**src/rtl/c_multi_hot_select_pkg.sv**
```systemverilog
// c_multi_hot_select shared helpers.
// Provides clogb for the selector and its rotator.
package c_multi_hot_select_pkg;

  function automatic int clogb(input int value);
    int v;
    clogb = 0;
    for (v = value - 1; v > 0; v = v >> 1) begin
      clogb++;
    end
  endfunction

endpackage

```
**src/rtl/c_rotator.sv**
```systemverilog
// c_rotator: barrel rotate of a [0:width-1] vector.
// right_i=0 rotates left (out[i]=in[i+amt]), 1 rotates right.
module c_rotator
  import c_multi_hot_select_pkg::*;
#(
  parameter int width = 8,
  localparam int amt_width = clogb(width)
) (
  input  logic [0:width-1]     data_i,
  input  logic [amt_width-1:0] amount_i,
  input  logic                 right_i,
  output logic [0:width-1]     data_o
);

  // log2 stages, each rotating by a power of two mod width
  always_comb begin
    logic [0:width-1] v;
    logic [0:width-1] t;
    int sh;
    v = data_i;
    t = data_i;
    sh = 0;
    for (int s = 0; s < amt_width; s++) begin
      sh = (1 << s) % width;
      for (int i = 0; i < width; i++) begin
        if (right_i) begin
          t[i] = v[(i - sh + width) % width];
        end else begin
          t[i] = v[(i + sh) % width];
        end
      end
      if (amount_i[s]) begin
        v = t;
      end
    end
    data_o = v;
  end

endmodule

```
**src/rtl/c_multi_hot_select.sv**
```systemverilog
// c_multi_hot_select: registered N-grant selector.
// Define C_MULTI_HOT_SELECT_RR_EN for a round-robin pointer.
module c_multi_hot_select
  import c_multi_hot_select_pkg::*;
#(
  parameter int width = 8,
  parameter int num_grants = 2,
  localparam int cnt_width = clogb(num_grants + 1)
) (
  input  logic                 clk,
  input  logic                 reset_n,
  input  logic                 in_valid,
  output logic                 in_ready,
  input  logic [0:width-1]     req,
  output logic                 out_valid,
  input  logic                 out_ready,
  output logic [0:width-1]     grant,
  output logic [cnt_width-1:0] grant_count
);

  localparam int ptr_width = clogb(width);

  logic                 accept;
  logic [ptr_width-1:0] ptr;
  logic [0:width-1]     rot_req;
  logic [0:width-1]     sel_rot;
  logic [0:width-1]     sel;
  logic [cnt_width-1:0] cnt_d;

  logic                 out_valid_q;
  logic [0:width-1]     grant_q;
  logic [cnt_width-1:0] count_q;

  assign in_ready = ~out_valid_q | out_ready;
  assign accept   = in_valid & in_ready;

`ifdef C_MULTI_HOT_SELECT_RR_EN
  localparam logic [ptr_width:0] width_w =
    (ptr_width + 1)'(width);

  logic [ptr_width-1:0] ptr_q;
  logic [ptr_width-1:0] ptr_d;
  logic [ptr_width-1:0] last;
  logic [ptr_width:0]   sum_w;
  logic [ptr_width:0]   wrap_w;

  assign ptr = ptr_q;

  // highest granted index in the rotated frame
  always_comb begin
    last = '0;
    for (int i = 0; i < width; i++) begin
      if (sel_rot[i]) begin
        last = ptr_width'(i);
      end
    end
  end

  assign sum_w  = {1'b0, ptr_q} + {1'b0, last}
                + (ptr_width + 1)'(1);
  assign wrap_w = (sum_w >= width_w) ?
                  sum_w - width_w : sum_w;
  assign ptr_d  = wrap_w[ptr_width-1:0];

  // advance past the last winner; empty picks hold
  always_ff @(posedge clk or negedge reset_n) begin
    if (!reset_n) begin
      ptr_q <= '0;
    end else if (accept && (|sel_rot)) begin
      ptr_q <= ptr_d;
    end
  end
`else
  assign ptr = '0;
`endif

  c_rotator #(
    .width (width)
  ) u_rot_in (
    .data_i   (req),
    .amount_i (ptr),
    .right_i  (1'b0),
    .data_o   (rot_req)
  );

  for (genvar k = 0; k < num_grants; k++) begin : g_peel
    logic [0:width-1] rem_in;
    logic [0:width-1] first;
    logic [0:width-1] rem_out;

    if (k == 0) begin : g_head
      assign rem_in = rot_req;
    end else begin : g_link
      assign rem_in = g_peel[k-1].rem_out;
    end

    // isolate the first remaining set bit
    always_comb begin
      logic seen;
      seen  = 1'b0;
      first = '0;
      for (int i = 0; i < width; i++) begin
        first[i] = rem_in[i] & ~seen;
        seen     = seen | rem_in[i];
      end
    end

    assign rem_out = rem_in & ~first;
  end

  assign sel_rot = rot_req & ~g_peel[num_grants-1].rem_out;

  c_rotator #(
    .width (width)
  ) u_rot_out (
    .data_i   (sel_rot),
    .amount_i (ptr),
    .right_i  (1'b1),
    .data_o   (sel)
  );

  // popcount of the selection
  always_comb begin
    cnt_d = '0;
    for (int i = 0; i < width; i++) begin
      cnt_d = cnt_d + cnt_width'(sel_rot[i]);
    end
  end

  // output register: load on accept, drain on pop
  always_ff @(posedge clk or negedge reset_n) begin
    if (!reset_n) begin
      out_valid_q <= 1'b0;
      grant_q     <= '0;
      count_q     <= '0;
    end else if (accept) begin
      out_valid_q <= 1'b1;
      grant_q     <= sel;
      count_q     <= cnt_d;
    end else if (out_ready) begin
      out_valid_q <= 1'b0;
    end
  end

  assign out_valid   = out_valid_q;
  assign grant       = grant_q;
  assign grant_count = count_q;

endmodule

```
**config.mk**
```make
export PLATFORM = asap7
export DESIGN_NAME = c_multi_hot_select
export DESIGN_NICKNAME = d
export VERILOG_FILES = /design/src/rtl/c_multi_hot_select_pkg.sv /design/src/rtl/c_rotator.sv /design/src/rtl/c_multi_hot_select.sv
export SDC_FILE = /design/constraint.sdc
export NUM_CORES = 1
export LEC_CHECK = 0
export BUFFER_PORTS_ARGS = -buffer_cell BUFx4_ASAP7_75t_R
export CORE_MARGIN = 2
export CORE_UTILIZATION = 26
export CORNER = TC
export DETAILED_ROUTE_END_ITERATION = 12
export PLACE_DENSITY_LB_ADDON = 0.15
export SLEW_MARGIN = 20
export SYNTH_ARGS = -nofsm -noshare
export SYNTH_HDL_FRONTEND = slang
export SYNTH_SLANG_ARGS = --single-unit
```
**constraint.sdc**
```tcl
# times in ps, capacitances in fF
create_clock -name clk -period 1160 [get_ports clk]
set_input_delay 232 -clock clk [delete_from_list [all_inputs] [get_ports clk]]
set_output_delay 232 -clock clk [all_outputs]
set_load 10 [all_outputs]
```
After elaboration in Yosys (flattened, before gate mapping):

Index checks and enable logic that the tools add are counted.

* bits in registers: 11
* input bits: 12
* output and inout bits: 12
* logic and storage cells: 62

* add/sub/neg operators: 7
* multiplexer cells: 2
* bitwise logic cells: 49
* reductions and logical operators: 1

Operator list (count)
* $and 8x8->8: 3
* $not 8->8: 3
* $and 1x1->1: 15
* $not 1->1: 15
* $or 1x1->1: 13
* $add 2x1->2: 6
* $add 1x1->2: 1
* $mux 1: 2
* $reduce_bool 2->1: 1

Longest topological paths before layout:

Gate-level depths: netlist of run 1.

* depth in word-level cells: 29
* mapped depth: 12
* depth with buffers taken out: 10

By module:

From an unflattened synthesis of run 1, not the netlist that was laid out.

* cell total of the unflattened synthesis: 309
* area, all modules: 33.709 µm²

By module, submodules not included
* c_rotator: instances 2, cells each 110, area an instance 11.489 µm², seq. area each 0.000 µm²
* c_multi_hot_select: instances 1, cells each 89, area an instance 10.731 µm², seq. area each 4.170 µm²

Worst setup path after synthesis of run 1:

No wires, ideal clock.

* kind: input to register
* start point: in req[1] in the netlist's numbering
* end point: reg count_q[1], in the netlist grant_count[1]
* library setup time: 22.6 ps
* arrival: 630.4 ps
* path slack: 507.0 ps
* stages on the path: 11
* path buffers: 2
* cell sequence: BUFx6f > OR5x1 > OA221x2 > AO221x1 > BUFx6f > FAx1 > INVx1 > FAx1 > FAx1 > OR4x1 > NAND2x1

* word-level cells in the longest chain between the ends: 17
* elaborated cells on any way between the ends: 51

Ends and longest elaborated chain
* start: declaration: RTL line c_multi_hot_select.sv:14 `input logic [0:width-1] req,`
* $or 1x1->1: RTL line c_multi_hot_select.sv:104 `seen = seen | rem_in[i];`
* $not 1->1 / $or 1x1->1 (equally long branches): RTL line c_multi_hot_select.sv:103, c_multi_hot_select.sv:104
* $and 1x1->1, or another cell as far along: RTL line c_multi_hot_select.sv:103 `first[i] = rem_in[i] & ~seen;`
* $not 8->8, or another cell as far along: RTL line c_multi_hot_select.sv:108 `assign rem_out = rem_in & ~first;`
* $and 8x8->8, or another cell as far along: RTL line c_multi_hot_select.sv:108
* $or 1x1->1, or another cell as far along: RTL line c_multi_hot_select.sv:104
* $not 1->1, or another cell as far along: RTL line c_multi_hot_select.sv:103
* $and 1x1->1, or another cell as far along: RTL line c_multi_hot_select.sv:103
* $not 8->8, or another cell as far along: RTL line c_multi_hot_select.sv:108
* $and 8x8->8, or another cell as far along: RTL line c_multi_hot_select.sv:108
* $not 8->8, or another cell as far along: RTL line c_multi_hot_select.sv:111 `assign sel_rot = rot_req & ~g_peel[num_grants-1].rem_out;`
* $and 8x8->8 (*): RTL line c_multi_hot_select.sv:111
* parallel branches: the longest is 4 deep, another holds $add 1x1->2
* $add 2x1->2 (*): RTL line c_multi_hot_select.sv:126 `cnt_d = cnt_d + cnt_width'(sel_rot[i]);`
* end signal: assignment: RTL line c_multi_hot_select.sv:139 `count_q <= cnt_d;`
* end: declaration: RTL line c_multi_hot_select.sv:32 `logic [cnt_width-1:0] count_q;`

Mark *: on every way between the ends.
A chain may end at the register's enable or synchronous reset.

Final worst setup path of run 1:

* start point: in req[0] in the netlist's numbering
* end point: reg count_q[1], in the netlist grant_count[1]

* word-level cells in the longest chain between the ends: 17
* elaborated cells on any way between the ends: 53

Ends and longest elaborated chain (RTL line)
* $not 1->1 / $or 1x1->1 (equally long branches): c_multi_hot_select.sv:103, c_multi_hot_select.sv:104
* $and 1x1->1, or another cell as far along: c_multi_hot_select.sv:103
* $not 8->8, or another cell as far along: c_multi_hot_select.sv:108
* $and 8x8->8, or another cell as far along: c_multi_hot_select.sv:108
* $or 1x1->1, or another cell as far along: c_multi_hot_select.sv:104
* $not 1->1, or another cell as far along: c_multi_hot_select.sv:103
* $and 1x1->1, or another cell as far along: c_multi_hot_select.sv:103
* $not 8->8, or another cell as far along: c_multi_hot_select.sv:108
* $and 8x8->8, or another cell as far along: c_multi_hot_select.sv:108
* $not 8->8, or another cell as far along: c_multi_hot_select.sv:111
* $and 8x8->8 (*): c_multi_hot_select.sv:111
* parallel branches: the longest is 5 deep, another holds $add 1x1->2
* $add 2x1->2 (*): c_multi_hot_select.sv:126

Marked as above.

==> flow_metrics.tcl, run 1 <==
set metrics [dict create \
    post_drt_wl_per_cell_um 1.36 \
    viasPerCell 4.88 \
    path_cells "BUFx4, OR4x1, OA221x2, AO221x1, FAx1, INVx1, FAx1, FAx1, OR4x1, NAND2x1" \
    hold_buffers 0 \
    hold_viol 0 \
    worstPathRequired_ps 1183 \
    synth.cell_area_um2 10.8 \
    grt_max_degree 12 \
    status "completed" \
    ys_warn_count 1 \
    synth_xor_area_share_pct 0 \
    drc 0 \
    clock_latency_ps 40 \
    synthAdderAreaFrac_pct 6.85 \
    crit_top_cell "FAx1" \
    arrival_ps 661 \
    cp-start-kind "primary input" \
    synth_compound_area_share_pct 20.8 \
    drt-pass1-iter-count 2 \
    drive_above_1_share_pct 36.8 \
    cts_tree "built" \
    worst_slew_margin_rel_pct 73.8 \
    postPlaceCellArea_um2 14.5 \
    finalNonFillerCells 163 \
    synth.avg_cell_area_um2 0.129 \
    cpPeakStageDelay_ps 86 \
    synth_comb_area_leader "simple AND/OR/NAND/NOR gates" \
    ctsRootBufferMaster "BUFx2" \
    portBuffers 23 \
    gr-usage-all-layers_pct 2.64 \
    cap_violations 0 \
    critPathMaxFanout 9 \
    synthSimpleGateAreaFrac_pct 21.8 \
    final_util_pct 37.5 \
    dieArea_um2 109 \
    nNetsFinal 133 \
    slowest_stage "FAx1" \
    setup_viol_count_final 0 \
    skew_ps 2.71 \
    fin_area_um2 14.8 \
    clockBufferDepth 2 \
    diodes 0 \
    num_rows 23 \
    num_vias 795 \
    start_util_pct 27.4 \
    total_power_w 0.0000384 \
    fmax_ghz 1.57 \
    final_cell_mix "BUFx4 (23), INVx1 (19), DFFASRHQNx1 (11), TIEHIx1 (11), AND2x2 (8)" \
    final_common_cell "BUFx4" \
    core-area_um2 39.6 \
    first_global_vias 744 \
    fin_crit_sh_pct 55.1 \
    dpl.hpwl_um 187 \
    dp_cells 159 \
    worstSetupEndpointType "flip-flop" \
    grt_pass1_wl_um 372 \
    numCtsBuffers 3 \
    die_w_um 10.5 \
    period_needed_ps 639 \
    cts.sinks 11 \
    cellPowerDensity_nw_per_um2 2590 \
    p_leak_nw 9.73 \
    synth_cell_type_count 23 \
    dieHeight_um 10.5 \
    cts_post_setup_buffers_inserted 0 \
    synth_area_leaders "DFFASRHQNx1 (38%), INVx1 (7.7%), AND2x2 (6.5%)" \
    worst_pin_slew_ps 83.9 \
    place_congestion 0.465 \
    synth-seq-cells 11 \
    slew_violations 0 \
    path_class "primary input to flip-flop" \
    peakVddDrop_mv 0.459 \
    syn_to_final_growth_pct 36.7 \
    fin_tns_setup_ps 0 \
    netlist.area_leader.share_pct 38.4 \
    rsz0062_at_grt "false" \
    h-tree-depth 1 \
    yosysSeqAreaShare_pct 38.4 \
    synth_top_area_cell "DFFASRHQNx1" \
    global_route.overflow_total 0 \
    drtAntennaViolNets 0 \
    drt_iter0_drc 36 \
    clkTransAtPathRegs_ps 21 \
    drt_wl_total_um 221 \
    syn-instance-count 84 \
    hp-class "flip-flop to flip-flop" \
    io_pins 24 \
    postCtsResizedCells 0 \
]
==> area by class of cell <==
cell class	instances	area, µm²
Tap cell	46	1.34
Sequential cell	11	4.17
Timing Repair Buffer	23	2.35
Multi-Input combinational cell	49	5.37
Fill cell	217	24.7
Clock buffer	4	0.292
Tie cell	11	0.481
Inverter	19	0.831
==> where the power goes <==
group	leakage, nW	internal, W	switching, W
combinational	7.58	0.00000732	0.0000122
sequential	1.88	0.0000110	0.000000686
clock	0.273	0.00000349	0.00000375
total	9.73	0.0000218	0.0000166
==> sequential cells by signal (all words and copies together), names as in the netlist <==
name         flops
grant_count      2
out_valid        1
grant            8
==> synthesized netlist by cell type <==
| library cell | number |
|---|---|
| NOR2x1 | 2 |
| INVx1 | 19 |
| AND3x1 | 1 |
| OA221x2 | 1 |
| OAI21x1 | 4 |
| AND2x2 | 8 |
| OR3x1 | 4 |
| OR2x2 | 3 |
| AO221x1 | 1 |
| AOI21x1 | 3 |
| AO21x1 | 7 |
| DFFASRHQNx1 | 11 |
| TIEHIx1 | 1 |
| OR5x1 | 1 |
| NAND2x1 | 3 |
| OR4x1 | 4 |
| BUFx2 | 2 |
| FAx1 | 3 |
| MAJx2 | 1 |
| AO31x2 | 1 |
| BUFx6f | 2 |
| OA21x2 | 1 |
| OA211x2 | 1 |
==> metal layers <==
layer	up-vias	wire (µm)	part of all wire [%]	track usage [%]
M2	422	91	41	5.59
M4	14	20	9.0	1.35
M7	-	0	0	0
M1	318	-	-	-
M6	0	0	0	0
M3	41	93	42	4.32
M5	0	14	6.3	1.84
==> cells by family after synthesis <==
| group | after synthesis |
|---|---|
| compound gates | 19 |
| fa+ha+maj | 4 |
| buf+inv | 23 |
| flops | 11 |
| other cells | 1 |
| simple gates | 26 |
==> through the flow <==
stage,setup slack (ps),hold WS [ps]
floorplan,507,54.8
global placement,476,56.6
detailed placement,473,57.1
CTS,521,56.2
global route,510,57.5
finish,521,56.1
==> critical path, delay by kind of cell <==
kind | cells | cell delay, ps
AOI/OAI and AO/OA | 2 | 76
adders and majority gates | 3 | 193
buffers and inverters | 2 | 48
and+or+nand+nor | 3 | 111
==> worst paths after layout <==
check,start,endpoint,slack (ps),depth (start not counted)
worst min-delay path,grant[5],grant[5],56,1
min in group asynchronous,reset_n,grant[3],189,1
worst max register to register,out_valid,grant[4],957,4
worst min register to register,grant[5],grant[5],56,1
max in group asynchronous,reset_n,grant[0],956,1
worst max-delay path,req[0],grant_count[1],521,10
(Power assumes the default switching activity.)
==> inputs of run 2 (changes only) <==
==> constraint.sdc (replaced) <==
# times in ps, capacitances in fF
create_clock -name clk -period 638 [get_ports clk]
set_input_delay 127.6 -clock clk [delete_from_list [all_inputs] [get_ports clk]]
set_output_delay 127.6 -clock clk [all_outputs]
set_load 10 [all_outputs]
==> run 2 against run 1 <==
Utilization unchanged. Via count decreased by 3.1%. Combinational power increased by 82%. Total power increased by 82%. Count of clock-buffer cells in the layout unchanged. Critical endpoint unchanged. Largest cell class unchanged.
==> flow_metrics.tcl, run 2 (synthesized netlist as in run 1, its figures left out) <==
set metrics [dict create \
    final_common_cell "BUFx4" \
    die_w_um 10.5 \
    clockBufferDepth 2 \
    period_needed_ps 533 \
    peakVddDrop_mv 0.894 \
    grt_max_degree 12 \
    fill_cells 219 \
    post_drt_wl_per_cell_um 1.32 \
    cp-start-kind "primary input" \
    status "completed" \
    hold_buffers 0 \
    cap_violations 0 \
    multi_input_area_um2 5.37 \
    largest_reg_flops 8 \
    drt_iter0_drc 37 \
    r2r_slack_ps 435 \
    worst_slew_margin_rel_pct 72.9 \
    final_cell_mix "BUFx4 (23), INVx1 (19), DFFASRHQNx1 (11), TIEHIx1 (11), AND2x2 (8)" \
    arrival_ps 555 \
    slew_violations 0 \
    io_pins 24 \
    m3_length_um 93 \
    first_global_vias 759 \
    drc 0 \
    worst_pin_slew_ps 86.6 \
    gr-usage-all-layers_pct 2.61 \
    dpl.hpwl_um 188 \
    dr_wl_m4_um 14 \
    skew_ps 2.62 \
    fin_tns_setup_ps 0 \
    drt-m2-wl_um 95 \
    place_congestion 0.465 \
    total_power_w 0.0000699 \
    r2r_start "out_valid" \
    cellPowerDensity_nw_per_um2 4720 \
    final-seq-area_um2 4.17 \
    start_util_pct 27.4 \
    clkTransAtPathRegs_ps 22 \
    top_layer_used "M5" \
    rsz0062_at_grt "false" \
    p_leak_nw 9.73 \
    path_class "primary input to flip-flop" \
    cts_post_setup_buffers_inserted 0 \
    grt_pass1_wl_um 373 \
    setup_viol_count_final 0 \
    nNetsFinal 133 \
    fin_crit_sh_pct 83.5 \
    syn_to_final_growth_pct 36.7 \
    num_rows 23 \
    h-tree-depth 1 \
    core-area_um2 39.6 \
    cts_tree "built" \
    critPathMaxFanout 9 \
    numCtsBuffers 3 \
    timing.rr.end "grant[4]" \
    clock_latency_ps 40 \
    rr_worst_depth 4 \
    final_util_pct 37.5 \
    viasPerCell 4.72 \
    fmax_ghz 1.88 \
    hold_viol 0 \
    hp-class "flip-flop to flip-flop" \
    cts.sinks 11 \
    ctsRootBufferMaster "BUFx2" \
    dieHeight_um 10.5 \
    drtAntennaViolNets 0 \
    dp_slack_ps 57.0 \
    drive_above_1_share_pct 36.8 \
    portBuffers 23 \
    postCtsResizedCells 0 \
    drt_wl_total_um 215 \
    layout_setup_ws_ps 105 \
    diodes 0 \
    dieArea_um2 109 \
    num_vias 770 \
    startpoint "req[0]" \
    worstPathRequired_ps 660 \
    global_route.overflow_total 0 \
    worstSetupEndpointType "flip-flop" \
    drt-pass1-iter-count 2 \
    critPathCapture "grant_count[1]" \
]
[run 2: metal layers]
metal,track usage [%],vias to the layer above
M6,0,0
M7,0,-
M1,-,318
M4,1.06,13
M5,1.57,0
M3,4.32,28
M2,5.91,411
[run 2: worst max-delay path, cell delays in order]
cell and delay [ps]:
BUFx4 30, OR5x1 51, OA221x2 29, AO221x1 42, FAx1 47, INVx1 18, FAx1 57, FAx1 87
OR4x1 51, NAND2x1 15
[run 2: worst min-delay path by stage]
stage	from	end	slack [ps]	cells after the start
CTS	grant[5]	grant[5]	57	1
global placement	grant[5]	grant[5]	57	1
detailed placement	grant[5]	grant[5]	58	1
finish	grant[5]	grant[5]	57	1
floorplan	grant[5]	grant[5]	55	1
global route	grant[5]	grant[5]	58	1
[run 2: per-stage QoR]
stage	cells	area [µm²]	hold WS (ps)
4_1_cts	163	14.8	56.8
5_1_grt	163	14.8	58.3
3_5_place_dp	159	14.5	57.6
6_report	163	14.8	56.6
3_3_place_gp	159	14.5	56.6
2_1_floorplan	94	11.3	54.8
[run 2: power by group]
group / total [W] / switching [W] / leakage (nW) / internal (W)
clock network: 0.0000132 / 0.00000685 / 0.273 / 0.00000635
logic: 0.0000355 / 0.0000222 / 7.58 / 0.0000133
registers: 0.0000213 / 0.00000126 / 1.88 / 0.0000200
[run 2: area by class of cell]
cell class / instances / area share [%]
timing repair buffer: 23 / 15.8
tap: 46 / 9.05
sequential: 11 / 28.1
tie: 11 / 3.24
multi-input combinational: 49 / 36.2
inverter: 19 / 5.60
clock buffer: 4 / 1.97
